$ cat config.mk
export PLATFORM = ihp-sg13g2
export DESIGN_NAME = fifo_array_skew_reader
export DESIGN_NICKNAME = d
export VERILOG_FILES = /design/src/rtl/fifo_array_skew_reader_pkg.sv /design/src/rtl/fifo_array_skew_reader_skew_lane.sv /design/src/rtl/fifo_array_skew_reader.sv
export SDC_FILE = /design/constraint.sdc
export NUM_CORES = 1
export LEC_CHECK = 0
export BUFFER_PORTS_ARGS = -buffer_cell sg13g2_buf_2
export CAP_MARGIN = 20
export CORE_MARGIN = 22
export CORE_UTILIZATION = 35
export CTS_BUF_LIST = sg13g2_buf_8
export CTS_CLUSTER_DIAMETER = 40
export DETAILED_ROUTE_END_ITERATION = 8
export GPL_ROUTABILITY_DRIVEN = 0
export SYNTH_ARGS = -nofsm -noshare
export SYNTH_HDL_FRONTEND = slang
export SYNTH_HIERARCHICAL = 1
export SYNTH_SLANG_ARGS = --single-unit
$ cat constraint.sdc
create_clock -name clk -period 6.66 [get_ports clk]
set_clock_uncertainty 0.2 [all_clocks]
set_input_delay 0.333 -clock clk [delete_from_list [all_inputs] [get_ports clk]]
set_output_delay 0.333 -clock clk [all_outputs]
set_load 0.1 [all_outputs]
$ cat src/rtl/fifo_array_skew_reader_pkg.sv
// Shared definitions for the skewed FIFO-array reader: FSM encodings and default sizes.
// The encodings match those used by the FIFO array and the PE grid.
package fifo_array_skew_reader_pkg;

  typedef enum logic [1:0] {
    ST_IDLE  = 2'd0,
    ST_RUN   = 2'd1,
    ST_FLUSH = 2'd2,
    ST_DONE  = 2'd3
  } state_t;

  localparam int DEF_DATA_SIZE  = 16;
  localparam int DEF_ARRAY_SIZE = 9;
  localparam int DEF_LEN_W      = 12;

  function automatic logic [31:0] sat_inc32(input logic [31:0] v);
    return (&v) ? v : v + 32'd1;
  endfunction

endpackage

$ cat src/rtl/fifo_array_skew_reader_skew_lane.sv
// One lane of the skewed reader: active-window compare, read-valid register
// and zero-fill of the word handed to the PE edge.
module skew_lane #(
  parameter int DATA_SIZE = 16,
  parameter int T_W       = 16,
  parameter int LANE      = 0
) (
  input  logic                 clk,
  input  logic                 rst_n,
  input  logic [T_W-1:0]       i_t,
  input  logic [T_W-1:0]       i_len,
  input  logic                 i_step_en,
  input  logic [DATA_SIZE-1:0] i_fifo_word,
  output logic                 o_active,
  output logic                 o_r_en,
  output logic                 o_valid,
  output logic [DATA_SIZE-1:0] o_word
);

  localparam logic [T_W-1:0] LANE_IDX = T_W'(LANE);

  logic           w_lo_ok;
  logic [T_W-1:0] w_end;
  logic           r_valid;

  // Lane 0 has no lower bound, so the compare is elided there.
  if (LANE == 0) begin : g_lo_first
    assign w_lo_ok = 1'b1;
  end else begin : g_lo_cmp
    assign w_lo_ok = (i_t >= LANE_IDX);
  end

  assign w_end    = LANE_IDX + i_len;
  assign o_active = w_lo_ok && (i_t < w_end);
  assign o_r_en   = o_active && i_step_en;

  always_ff @(posedge clk or negedge rst_n) begin
    if (!rst_n) begin
      r_valid <= 1'b0;
    end else begin
      r_valid <= o_r_en;
    end
  end

  assign o_valid = r_valid;
  assign o_word  = r_valid ? i_fifo_word : '0;

endmodule

$ cat src/rtl/fifo_array_skew_reader.sv
// Drains ARRAY_SIZE FIFOs on a diagonal schedule (lane i lags lane 0 by i cycles).
// Define FIFO_SKEW_READER_STATS_EN to add the 32-bit stall_cycles counter output.
module fifo_array_skew_reader
  import fifo_array_skew_reader_pkg::*;
#(
  parameter int DATA_SIZE  = DEF_DATA_SIZE,
  parameter int ARRAY_SIZE = DEF_ARRAY_SIZE,
  parameter int LEN_W      = DEF_LEN_W
) (
  input  logic                            clk,
  input  logic                            rst_n,
  input  logic                            start,
  input  logic [LEN_W-1:0]                length,
  input  logic [ARRAY_SIZE-1:0]           empty,
  input  logic [DATA_SIZE*ARRAY_SIZE-1:0] fifo_data,
  output logic [ARRAY_SIZE-1:0]           r_en,
  output logic [DATA_SIZE*ARRAY_SIZE-1:0] out_data,
  output logic [ARRAY_SIZE-1:0]           out_valid,
  output logic                            busy,
  output logic                            stall,
`ifdef FIFO_SKEW_READER_STATS_EN
  output logic [31:0]                     stall_cycles,
`endif
  output logic                            done
);

  localparam int T_W = LEN_W + 4;

  state_t                r_state, w_state_next;
  logic [T_W-1:0]        r_t, w_t_next;
  logic [T_W-1:0]        r_len, w_len_next;
  logic [T_W-1:0]        w_t_last;
  logic [ARRAY_SIZE-1:0] w_active;
  logic                  w_run;
  logic                  w_stall;
  logic                  w_step_en;
  logic                  w_accept;

  assign w_run     = (r_state == ST_RUN);
  // Any active lane running dry freezes the whole diagonal so the skew survives.
  assign w_stall   = w_run && |(w_active & empty);
  assign w_step_en = w_run && !w_stall;
  assign w_accept  = (r_state == ST_IDLE) && start;
  // Wraps harmlessly to L-1 when ARRAY_SIZE is 1.
  assign w_t_last  = r_len + T_W'(ARRAY_SIZE - 2);

  for (genvar gi = 0; gi < ARRAY_SIZE; gi++) begin : g_lane
    skew_lane #(
      .DATA_SIZE(DATA_SIZE),
      .T_W      (T_W),
      .LANE     (gi)
    ) u_lane (
      .clk        (clk),
      .rst_n      (rst_n),
      .i_t        (r_t),
      .i_len      (r_len),
      .i_step_en  (w_step_en),
      .i_fifo_word(fifo_data[gi*DATA_SIZE +: DATA_SIZE]),
      .o_active   (w_active[gi]),
      .o_r_en     (r_en[gi]),
      .o_valid    (out_valid[gi]),
      .o_word     (out_data[gi*DATA_SIZE +: DATA_SIZE])
    );
  end

  always_comb begin
    w_state_next = r_state;
    w_t_next     = r_t;
    w_len_next   = r_len;
    case (r_state)
      ST_IDLE: begin
        if (start) begin
          w_len_next   = {4'b0000, length};
          w_t_next     = '0;
          w_state_next = (length != '0) ? ST_RUN : ST_DONE;
        end
      end
      ST_RUN: begin
        if (!w_stall) begin
          w_t_next = r_t + 1'b1;
          if (r_t == w_t_last) begin
            w_state_next = ST_FLUSH;
          end
        end
      end
      ST_FLUSH: w_state_next = ST_DONE;
      ST_DONE:  w_state_next = ST_IDLE;
      default:  w_state_next = ST_IDLE;
    endcase
  end

  always_ff @(posedge clk or negedge rst_n) begin
    if (!rst_n) begin
      r_state <= ST_IDLE;
      r_t     <= '0;
      r_len   <= '0;
    end else begin
      r_state <= w_state_next;
      r_t     <= w_t_next;
      r_len   <= w_len_next;
    end
  end

  assign busy  = (r_state != ST_IDLE);
  assign done  = (r_state == ST_DONE);
  assign stall = w_stall;

`ifdef FIFO_SKEW_READER_STATS_EN
  logic [31:0] r_stall_cycles;

  always_ff @(posedge clk or negedge rst_n) begin
    if (!rst_n) begin
      r_stall_cycles <= '0;
    end else if (w_accept) begin
      r_stall_cycles <= '0;
    end else if (w_stall) begin
      r_stall_cycles <= sat_inc32(r_stall_cycles);
    end
  end

  assign stall_cycles = r_stall_cycles;
`else
  logic w_unused_accept;
  assign w_unused_accept = w_accept;
`endif

endmodule

# Yosys cells after proc, flatten, opt, wreduce, memory -nomap -nowiden
# Cells that the tools add are included.
# Widths: inputs -> output; s select.
[totals] word_cells=91 in_bits=168 output_inout_bits=165 reg_bits=39
[op_classes] n_mux=17 magnitude_cmp=17 addsub=9 eq_ne=7 bitwise_logic=1 reduce_logical=28
[ops] operator="$mux 16" n=11
[ops] operator="$lt 16x16->1" n=8
[ops] operator="$ge 16x3->1 const B" n=4
[ops] operator="$add 3x12->13 const A" n=4
[ops] operator="$ge 16x2->1 const B" n=2
[ops] operator="$pmux 16 s2" n=1
[ops] operator="$add 2x12->13 const A" n=2
[ops] operator="$logic_and 1x1->1" n=19
[ops] operator="$add 16x1->16 const B" n=1
[ops] operator="$eq 16x16->1" n=1
[ops] operator="$ge 16x1->1 const B" n=1
[ops] operator="$ge 16x4->1 const B" n=1
[ops] operator="$lt 16x12->1" n=1
[ops] operator="$add 1x12->13 const A" n=1
[ops] operator="$add 4x12->13 const A" n=1
[ops] operator="$reduce_bool 12->1" n=1
[ops] operator="$and 9x9->9" n=1
[ops] operator="$reduce_or 9->1" n=1
[ops] operator="$mux 2" n=4
[ops] operator="$pmux 2 s4" n=1
[ops] operator="$reduce_and 3->1" n=2
[ops] operator="$eq 2x2->1 const B" n=2
[ops] operator="$ne 2x2->1 const B" n=2
[ops] operator="$reduce_bool 2->1" n=2
[ops] operator="5 further kinds" n=5

# Longest topological paths before layout
# Gate-level depths: netlist (run 1).
[depth] ltp_word=9 ltp_mapped=17

# Hierarchy
# Netlist (run 1), hierarchy kept.
[by_module_without_submodules] mod="fifo_array_skew_reader" area_each_um2=3458.1 cells_each=216 n_inst=1
[by_module_without_submodules] mod="skew_lane at g_lane[4].u_lane" area_each_um2=1866.7 cells_each=176 n_inst=1
[by_module_without_submodules] mod="skew_lane at g_lane[2].u_lane" area_each_um2=1698.0 cells_each=170 n_inst=1
[by_module_without_submodules] mod="skew_lane at g_lane[1].u_lane" area_each_um2=1638.1 cells_each=159 n_inst=1
[by_module_without_submodules] mod="skew_lane at g_lane[6].u_lane" area_each_um2=1612.7 cells_each=159 n_inst=1
[by_module_without_submodules] mod="skew_lane at g_lane[5].u_lane" area_each_um2=1596.5 cells_each=161 n_inst=1
[by_module_without_submodules] mod="skew_lane at g_lane[7].u_lane" area_each_um2=1567.6 cells_each=157 n_inst=1
[by_module_without_submodules] mod="skew_lane at g_lane[3].u_lane" area_each_um2=1509.4 cells_each=151 n_inst=1
[by_module_without_submodules] mod="skew_lane at g_lane[8].u_lane" area_each_um2=1473.2 cells_each=149 n_inst=1
[by_module_without_submodules] mod="skew_lane at g_lane[0].u_lane" area_each_um2=740.2 cells_each=75 n_inst=1

# Worst setup path before layout (run 1)
# No wires, ideal clock.
[synth_path] path_type="register to register" from="register r_len[3]" to="register g_lane[4].u_lane.r_valid" setup_time_ns=0.402 path_slack_ns=2.404 required_time_ns=6.058 path_stages_with_launch=17 period_less_slack_ns=4.256 t_arrival_ns=3.655 path_buffers=0 path_cell_list="dfrbpq_1 o21ai_1 nor3_1 mux2_2 a22oi_1 and3_1 a221oi_1 nand3_1 a21o_1 a22oi_1 a22oi_1 nand2_1 nor3_2 and2_1 and3_1 a22oi_1 a221oi_1"
[synth_via] elab_chain_cells=9 elab_cells_between_ends=31 cone_classes="8 x add/sub; 9 x order compare; 1 x bitwise; 13 x reduce/logical"
[synth_lines] item="from (decl)" line_no="fifo_array_skew_reader.sv:31" source="logic [T_W-1:0] r_len, w_len_next;"
[synth_lines] item="from (signal assigned)" line_no="fifo_array_skew_reader.sv:100" source="r_len <= w_len_next;"
[synth_lines] item="$add 3x12->13" line_no="fifo_array_skew_reader_skew_lane.sv:33" source="assign w_end = LANE_IDX + i_len;"
[synth_lines] item="$lt 16x16->1" line_no="fifo_array_skew_reader_skew_lane.sv:34" source="assign o_active = w_lo_ok && (i_t < w_end);"
[synth_lines] item="$logic_and 1x1->1" line_no="fifo_array_skew_reader_skew_lane.sv:34"
[synth_lines] item="via w_active[6]" line_no="fifo_array_skew_reader.sv:33" source="logic [ARRAY_SIZE-1:0] w_active;"
[synth_lines] item="$and 9x9->9" line_no="fifo_array_skew_reader.sv:41" source="assign w_stall = w_run && |(w_active & empty);"
[synth_lines] item="$reduce_or 9->1" line_no="fifo_array_skew_reader.sv:41"
[synth_lines] item="$logic_and 1x1->1" line_no="fifo_array_skew_reader.sv:41"
[synth_lines] item="$logic_not 1->1"
[synth_lines] item="$logic_and 1x1->1" line_no="fifo_array_skew_reader.sv:42" source="assign w_step_en = w_run && !w_stall;"
[synth_lines] item="via w_step_en" line_no="fifo_array_skew_reader.sv:36" source="logic w_step_en;"
[synth_lines] item="$logic_and 1x1->1" line_no="fifo_array_skew_reader_skew_lane.sv:35" source="assign o_r_en = o_active && i_step_en;"
[synth_lines] item="via r_en[4]" line_no="fifo_array_skew_reader.sv:16" source="output logic [ARRAY_SIZE-1:0] r_en,"
[synth_lines] item="to (signal assigned)" line_no="fifo_array_skew_reader_skew_lane.sv:41" source="r_valid <= o_r_en;"
[synth_lines] item="to (decl)" line_no="fifo_array_skew_reader_skew_lane.sv:24" source="logic r_valid;"
# The timed path passes the listed nets, and every way through them passes these cells.
# A chain may end at the register's enable or synchronous reset.

# Worst setup path after layout (run 1)
[layout_path] from="register r_len[3]" to="output port r_en[4]"
[layout_via] elab_chain_cells=9 elab_cells_between_ends=31 cone_classes="8 x add/sub; 9 x order compare; 1 x bitwise; 13 x reduce/logical"
[layout_lines] item="$add 2x12->13" line_no="fifo_array_skew_reader_skew_lane.sv:33"
[layout_lines] item="$lt 16x16->1" line_no="fifo_array_skew_reader_skew_lane.sv:34"
[layout_lines] item="$logic_and 1x1->1" line_no="fifo_array_skew_reader_skew_lane.sv:34"
[layout_lines] item="via w_active[3]" line_no="fifo_array_skew_reader.sv:33"
[layout_lines] item="$and 9x9->9" line_no="fifo_array_skew_reader.sv:41"
[layout_lines] item="$reduce_or 9->1" line_no="fifo_array_skew_reader.sv:41"
[layout_lines] item="$logic_and 1x1->1" line_no="fifo_array_skew_reader.sv:41"
[layout_lines] item="$logic_not 1->1"
[layout_lines] item="$logic_and 1x1->1" line_no="fifo_array_skew_reader.sv:42"
[layout_lines] item="via w_step_en" line_no="fifo_array_skew_reader.sv:36"
[layout_lines] item="$logic_and 1x1->1" line_no="fifo_array_skew_reader_skew_lane.sv:35"
[layout_lines] item="to (decl)" line_no="fifo_array_skew_reader.sv:16"
# The timed path passes the listed nets, and every way through them passes these cells.

==> results of run 1 <==
[worst register-to-register path: stages, from the launching register on]
cell and delay, ns:
dfrbpq_1 0.25, buf_1 0.19, buf_1 0.19, nand4_1 0.35, nor4_2 0.26, mux2_2 0.24
a22oi_1 0.11, nor4_2 0.07, and2_1 0.08, a22oi_1 0.17, nor2_1 0.11, a22oi_1 0.10
nand3_1 0.14, nor3_2 0.35, o21ai_1 0.30, buf_1 0.19, buf_1 0.17, or4_1 0.21
nand2_1 0.04
[report_power, final]
part           internal (mW)  switching (mW)
Clock                 0.0996          0.0682
Combinational          0.267           0.453
Sequential             0.345          0.0279
[final cells by class]
type,count,area (sq um)
timing repair buffer,561,4670
clock inverter,1,5.44
inverter,149,813
multi-input combinational,1337,13800
tie,148,1070
sequential,39,1910
fill,3175,26000
clock buffer,9,212
[cells in the mapped netlist (3+ instances only)]
| library cell | count |
|---|---|
| buf_4 | 6 |
| inv_1 | 148 |
| dfrbpq_1 | 39 |
| a21oi_2 | 4 |
| nand2_1 | 80 |
| nor3_2 | 9 |
| or3_1 | 15 |
| mux2_2 | 5 |
| buf_8 | 10 |
| or2_1 | 22 |
| nor4_1 | 42 |
| buf_2 | 9 |
| a21o_1 | 34 |
| nand3b_1 | 10 |
| nor4_2 | 10 |
| a22oi_1 | 54 |
| or2_2 | 3 |
| o21ai_1 | 142 |
| nand4_1 | 60 |
| xor2_1 | 16 |
| and3_2 | 4 |
| a21oi_1 | 117 |
| and4_1 | 21 |
| nand3_1 | 59 |
| mux2_1 | 32 |
| nor2b_1 | 50 |
| nor2_1 | 91 |
| nor3_1 | 40 |
| and2_1 | 181 |
| xnor2_1 | 28 |
| or4_1 | 15 |
| and3_1 | 22 |
| or4_2 | 3 |
| nand2b_1 | 93 |
| buf_1 | 21 |
| a221oi_1 | 66 |
[metal layers]
layer,track usage,vias up,wire [um]
Metal1,-,6911,-
Metal5,0,-,9
Metal4,0.000997,4,3190
Metal2,0.252,6213,28800
Metal3,0.168,524,26900
[state kept, by name, summed over array words and instances (netlist names)]
signal	flops
g_lane.u_lane/o_valid	9
r_len	12
r_state	2
r_t	16
[cell families (layout without fill, tap and decap cells)]
group | count (synthesis) | in the layout | synth area share
compound gates | 419 | 419 | 0.257
simple gates | 837 | 837 | 0.472
buf+inv | 196 | 720 | 0.0825
xor+xnor | 44 | 44 | 0.0372
other cells | 1 | 148 | 0.000423
mux | 37 | 37 | 0.0396
flops | 39 | 39 | 0.111
[through the flow]
step / setup WS (ns) / utilization / area, sq um / instances / power (mW)
after floorplan: 2.40 / - / 18200 / 1720 / 0.871
after global placement: 2.74 / 0.460 / 22300 / 2234 / 1.07
after detailed placement: 2.69 / 0.460 / 22300 / 2234 / 1.08
after CTS: 2.47 / 0.464 / 22500 / 2244 / 1.25
after global routing: 2.16 / 0.464 / 22500 / 2244 / 1.34
final: 2.52 / 0.464 / 22500 / 2244 / 1.26
[how the worst max path moves through the flow]
stage / end / cells past startpoint / start
after CTS: r_en[4] / 18 / r_len[3]
final: r_en[4] / 18 / r_len[3]
after detailed placement: r_en[4] / 18 / r_len[3]
after floorplan: g_lane[4].u_lane/o_valid / 16 / r_len[3]
after global routing: r_en[4] / 18 / r_len[3]
after global placement: r_en[4] / 17 / r_len[4]
==> impl_metrics.env, run 1 <==
export IMPL_numCtsBuffers=9
export IMPL_core_area_sq_um=48500
export IMPL_h_tree_depth=3
export IMPL_fmax_mhz=241
export IMPL_drv_fanout=0
export IMPL_finalMaxSlewViolations=0
export IMPL_crit_top_cell="a22oi_1"
export IMPL_clk_pin_slew_ns=0.03
export IMPL_netlist_instances=1573
export IMPL_tightest_slew_ns=0.506
export IMPL_clk_latency_ns=0.18
export IMPL_num_vias=13700
export IMPL_syn_area_sq_um=17200
export IMPL_cap_violations=0
export IMPL_root_buffer="buf_8"
export IMPL_synth_cell_types=45
export IMPL_seq_area_frac_synth=0.111
export IMPL_crit_chain="buf_1 > buf_1 > nand4_1 > nor4_2 > mux2_2 > a22oi_1 > nor4_2 > and2_1 > a22oi_1 > nor2_1 > a22oi_1 > nand3_1 > nor3_2 > and2_1 > and3_1 > a22oi_1 > a221oi_1 > buf_2"
export IMPL_crit_family="simple AND/OR/NAND/NOR gates"
export IMPL_r2r_start="r_len[3]"
export IMPL_syn_area_per_cell_sq_um=10.9
export IMPL_grt_pass1_wl_um=85900
export IMPL_initial_core_util=0.354
export IMPL_track_usage=0.103
export IMPL_nets=2413
export IMPL_drt_first_pass_iters=5
export IMPL_path_max_fanout=8
export IMPL_antenna_cells=0
export IMPL_cts_sinks=39
export IMPL_port_buffer_count=332
export IMPL_layout_commonest_cell="buf_2"
export IMPL_synth_ff_type="dfrbpq_1"
export IMPL_setup_viol=0
export IMPL_slowest_delay_ns=0.35
export IMPL_dpl_hpwl_um=50500
export IMPL_critical_path_buf_inv_count=3
export IMPL_fin_crit_ns=4.14
export IMPL_whs_path_depth=1
export IMPL_rsz0062_at_grt="no"
export IMPL_ys_seq_elements=39
export IMPL_dieArea_sq_um=70500
export IMPL_hold_viol=0
export IMPL_fin_hold_ws_ns=0.0966
export IMPL_powerDensity_nw_per_um2=56.1
export IMPL_hp_start="r_state[1]"
export IMPL_period_share=0.622
export IMPL_synth_top_area_share=0.111
export IMPL_ios=333
export IMPL_wirelength_um=58900
export IMPL_fp_dieH_um=265
export IMPL_status="finished, final reports clean"
export IMPL_layout_drive_gt1_share=0.173
export IMPL_post_drt_wl_per_cell_um=26.3
export IMPL_cp_arrival_ns=3.61
export IMPL_tapCellCount=0
export IMPL_routed_via_density=6.08
export IMPL_crit_slowest_cell="nand4_1"
export IMPL_holdCritPathClass="flip-flop to flip-flop"
export IMPL_grt_pass1_vias=12500
export IMPL_critPathKind="flip-flop to output pin"
export IMPL_area_growth_pct=31.2
export IMPL_synth_area_leaders="dfrbpq_1 11%, and2_1 9.6%, o21ai_1 7.5%, a21oi_1 6.2%, a221oi_1 5.6%"
export IMPL_holdPathEnd="r_state[0]"
export IMPL_die_w_um=265
export IMPL_rows=58
export IMPL_drc_errors=0
export IMPL_ir_worst_vdd_mv=2.96
export IMPL_cp_start_kind="flip-flop"
export IMPL_rr_endpoint="r_t[12]"
export IMPL_ant_nets=0
export IMPL_grt_max_degree=10
export IMPL_rrSetupSlack_ns=2.83
export IMPL_synth_warnings=12
export IMPL_cts_tree="built"
export IMPL_cp_required_ns=6.13
export IMPL_overflow=0
export IMPL_maxSlewHeadroom=0.798
export IMPL_cts_resized=0
export IMPL_post_cts_setup_buffers=0
export IMPL_first_iter_violations=953
export IMPL_p_leak_nw=1700
export IMPL_cts_buffer_depth=2
export IMPL_final_cell_mix="332 x buf_2, 229 x buf_1, 181 x and2_1, 149 x inv_1, 148 x tielo"
export IMPL_ff2ff_path_depth=18
export IMPL_crit_path_end_kind="output pin"
export IMPL_setup_tns_ns=0
export IMPL_antenna_found_initial=0
export IMPL_yosys_area_top_type="dfrbpq_1"
export IMPL_cts_hold_buf=0
Note: power is estimated with default switching activity, not from simulation.
==> inputs of run 2 (changes only) <==
==> constraint.sdc (replaced) <==
create_clock -name clk -period 4 [get_ports clk]
set_clock_uncertainty 0.2 [all_clocks]
set_input_delay 0.2 -clock clk [delete_from_list [all_inputs] [get_ports clk]]
set_output_delay 0.2 -clock clk [all_outputs]
set_load 0.1 [all_outputs]
==> impl_metrics.env, run 2 (same netlist as run 1, synthesis figures left out) <==
export IMPL_grt_util_metal2=0.249
export IMPL_core_area_sq_um=48500
export IMPL_numCtsBuffers=9
export IMPL_nets=2435
export IMPL_drt_first_pass_iters=4
export IMPL_cp_start_kind="flip-flop"
export IMPL_status="finished, final reports clean"
export IMPL_period_share=0.924
export IMPL_root_buffer="buf_8"
export IMPL_regMostFlops="r_t"
export IMPL_grt_pass1_wl_um=86700
export IMPL_port_buffer_count=332
export IMPL_maxSlewHeadroom=0.824
export IMPL_antenna_found_initial=0
export IMPL_overflow=0
export IMPL_fp_dieH_um=265
export IMPL_finalMaxSlewViolations=0
export IMPL_track_usage=0.104
export IMPL_num_vias=13600
export IMPL_cts_tree="built"
export IMPL_rsz0062_at_grt="no"
export IMPL_finalPower_mw=2.14
export IMPL_tightest_slew_ns=0.442
export IMPL_pwr_share_seq=0.295
export IMPL_cts_sinks=39
export IMPL_drv_fanout=0
export IMPL_tapCellCount=0
export IMPL_critPathKind="flip-flop to output pin"
export IMPL_h_tree_depth=3
export IMPL_area_growth_pct=33.9
export IMPL_fmax_mhz=271
export IMPL_setup_tns_ns=0
export IMPL_multi_input_comb_area_sq_um=13800
export IMPL_first_iter_violations=795
export IMPL_routed_via_density=6.01
export IMPL_p_clk_frac=0.139
export IMPL_holdCritPathClass="input pin to flip-flop"
export IMPL_post_drt_wl_per_cell_um=26.1
export IMPL_powerDensity_nw_per_um2=93.0
export IMPL_busiest_layer="Metal2"
export IMPL_setup_viol=0
export IMPL_p_int_mw=1.21
export IMPL_antenna_cells=0
export IMPL_cts_buffer_depth=2
export IMPL_initial_core_util=0.354
export IMPL_cap_violations=0
export IMPL_final_cell_mix="339 x buf_2, 235 x buf_1, 181 x and2_1, 154 x inv_1, 148 x tielo"
export IMPL_n_fill_cell=3109
export IMPL_drc_errors=0
export IMPL_clk_pin_slew_ns=0.03
export IMPL_register_area_sq_um=1930
export IMPL_path_max_fanout=8
export IMPL_largest_reg_flops=16
export IMPL_hold_viol=0
export IMPL_fin_crit_ns=3.69
export IMPL_dpl_hpwl_um=50300
export IMPL_setup_ws_ns=0.306
export IMPL_grt_use_metal4=0.00829
export IMPL_ant_nets=0
export IMPL_p_sw_mw=0.927
export IMPL_fin_cells=2271
export IMPL_rows=58
export IMPL_placed_area_sq_um=22700
export IMPL_cp_arrival_ns=3.29
export IMPL_comb_power_share=0.566
export IMPL_post_cts_setup_buffers=0
export IMPL_use_metal3=0.167
export IMPL_grt_max_degree=10
export IMPL_clk_latency_ns=0.18
export IMPL_cts_resized=0
export IMPL_layout_drive_gt1_share=0.182
export IMPL_ios=333
export IMPL_crit_path_end_kind="output pin"
export IMPL_switching_share=0.434
export IMPL_grt_pass1_vias=12600
export IMPL_post_place_ws_ns=0.524
export IMPL_layout_commonest_cell="buf_2"
export IMPL_ir_worst_vdd_mv=2.95
export IMPL_placed_cells=2255
export IMPL_finish_instance_area_sq_um=23000
export IMPL_wirelength_um=59200
export IMPL_die_w_um=265
export IMPL_p_leak_nw=1680
export IMPL_cp_required_ns=3.60
export IMPL_cts_hold_buf=0
export IMPL_dieArea_sq_um=70500
-- run 2: cell count changes in the layout (fill, tap and decap cells not counted), sizes merged --
cell,change
buf,+22
inv,+5
-- run 2: critical path: stages (launching register included) --
cell and delay (ns):
dfrbpq_2 0.24, buf_1 0.21, buf_1 0.16, buf_1 0.18, nand4_1 0.21, nor3_2 0.17
buf_1 0.19, nand3_1 0.17, o21ai_1 0.16, nor4_2 0.06, a21o_2 0.16, a22oi_1 0.11
nand2_1 0.12, nor3_2 0.16, and2_1 0.18, and3_1 0.13, a22oi_1 0.06, a221oi_1 0.27
buf_16 0.18
-- run 2: cell type report --
type | count | area share
multi-input cells | 1337 | 0.602
clock buffers | 9 | 0.00924
inverters | 149 | 0.0354
repair buffers | 583 | 0.222
clock inverters | 6 | 0.00142
tie cells | 148 | 0.0467
flip-flops and latches | 39 | 0.0838
-- run 2: final timing paths --
check | startpoint | slack [ns] | cells past startpoint | end
worst max-delay path | r_len[4] | 0.31 | 18 | r_en[4]
worst min register to register | r_state[1] | 0.09 | 1 | r_state[0]
worst min-delay path | length[11] | 0.02 | 2 | r_len[11]
max in group asynchronous | rst_n | 2.92 | 3 | g_lane[0].u_lane/o_valid
min in group asynchronous | rst_n | 0.04 | 1 | r_t[13]
worst max register to register | r_len[6] | 0.46 | 17 | r_t[5]
-- run 2: power groups by stage --
stage	clock network (mW)	logic [mW]	registers, mW
6_report	0.297	1.21	0.631
4_1_cts	0.300	1.18	0.630
5_1_grt	0.320	1.31	0.636
2_1_floorplan	0	0.699	0.747
3_3_place_gp	0	1.16	0.634
3_5_place_dp	0	1.18	0.635
-- run 2: metrics by stage --
stage | utilization | hold slack (ns)
after floorplan | - | 0.0629
after global placement | 0.468 | 0.0676
after detailed placement | 0.468 | 0.0786
after CTS | 0.474 | 0.00356
after global routing | 0.474 | 0.000287
final | 0.474 | 0.0227
-- run 2: layer usage --
metal   up-vias  routed length, um
Metal5        -                 24
Metal4        7               3500
Metal3      472              26800
Metal2     6214              28900
Metal1     6947                  -
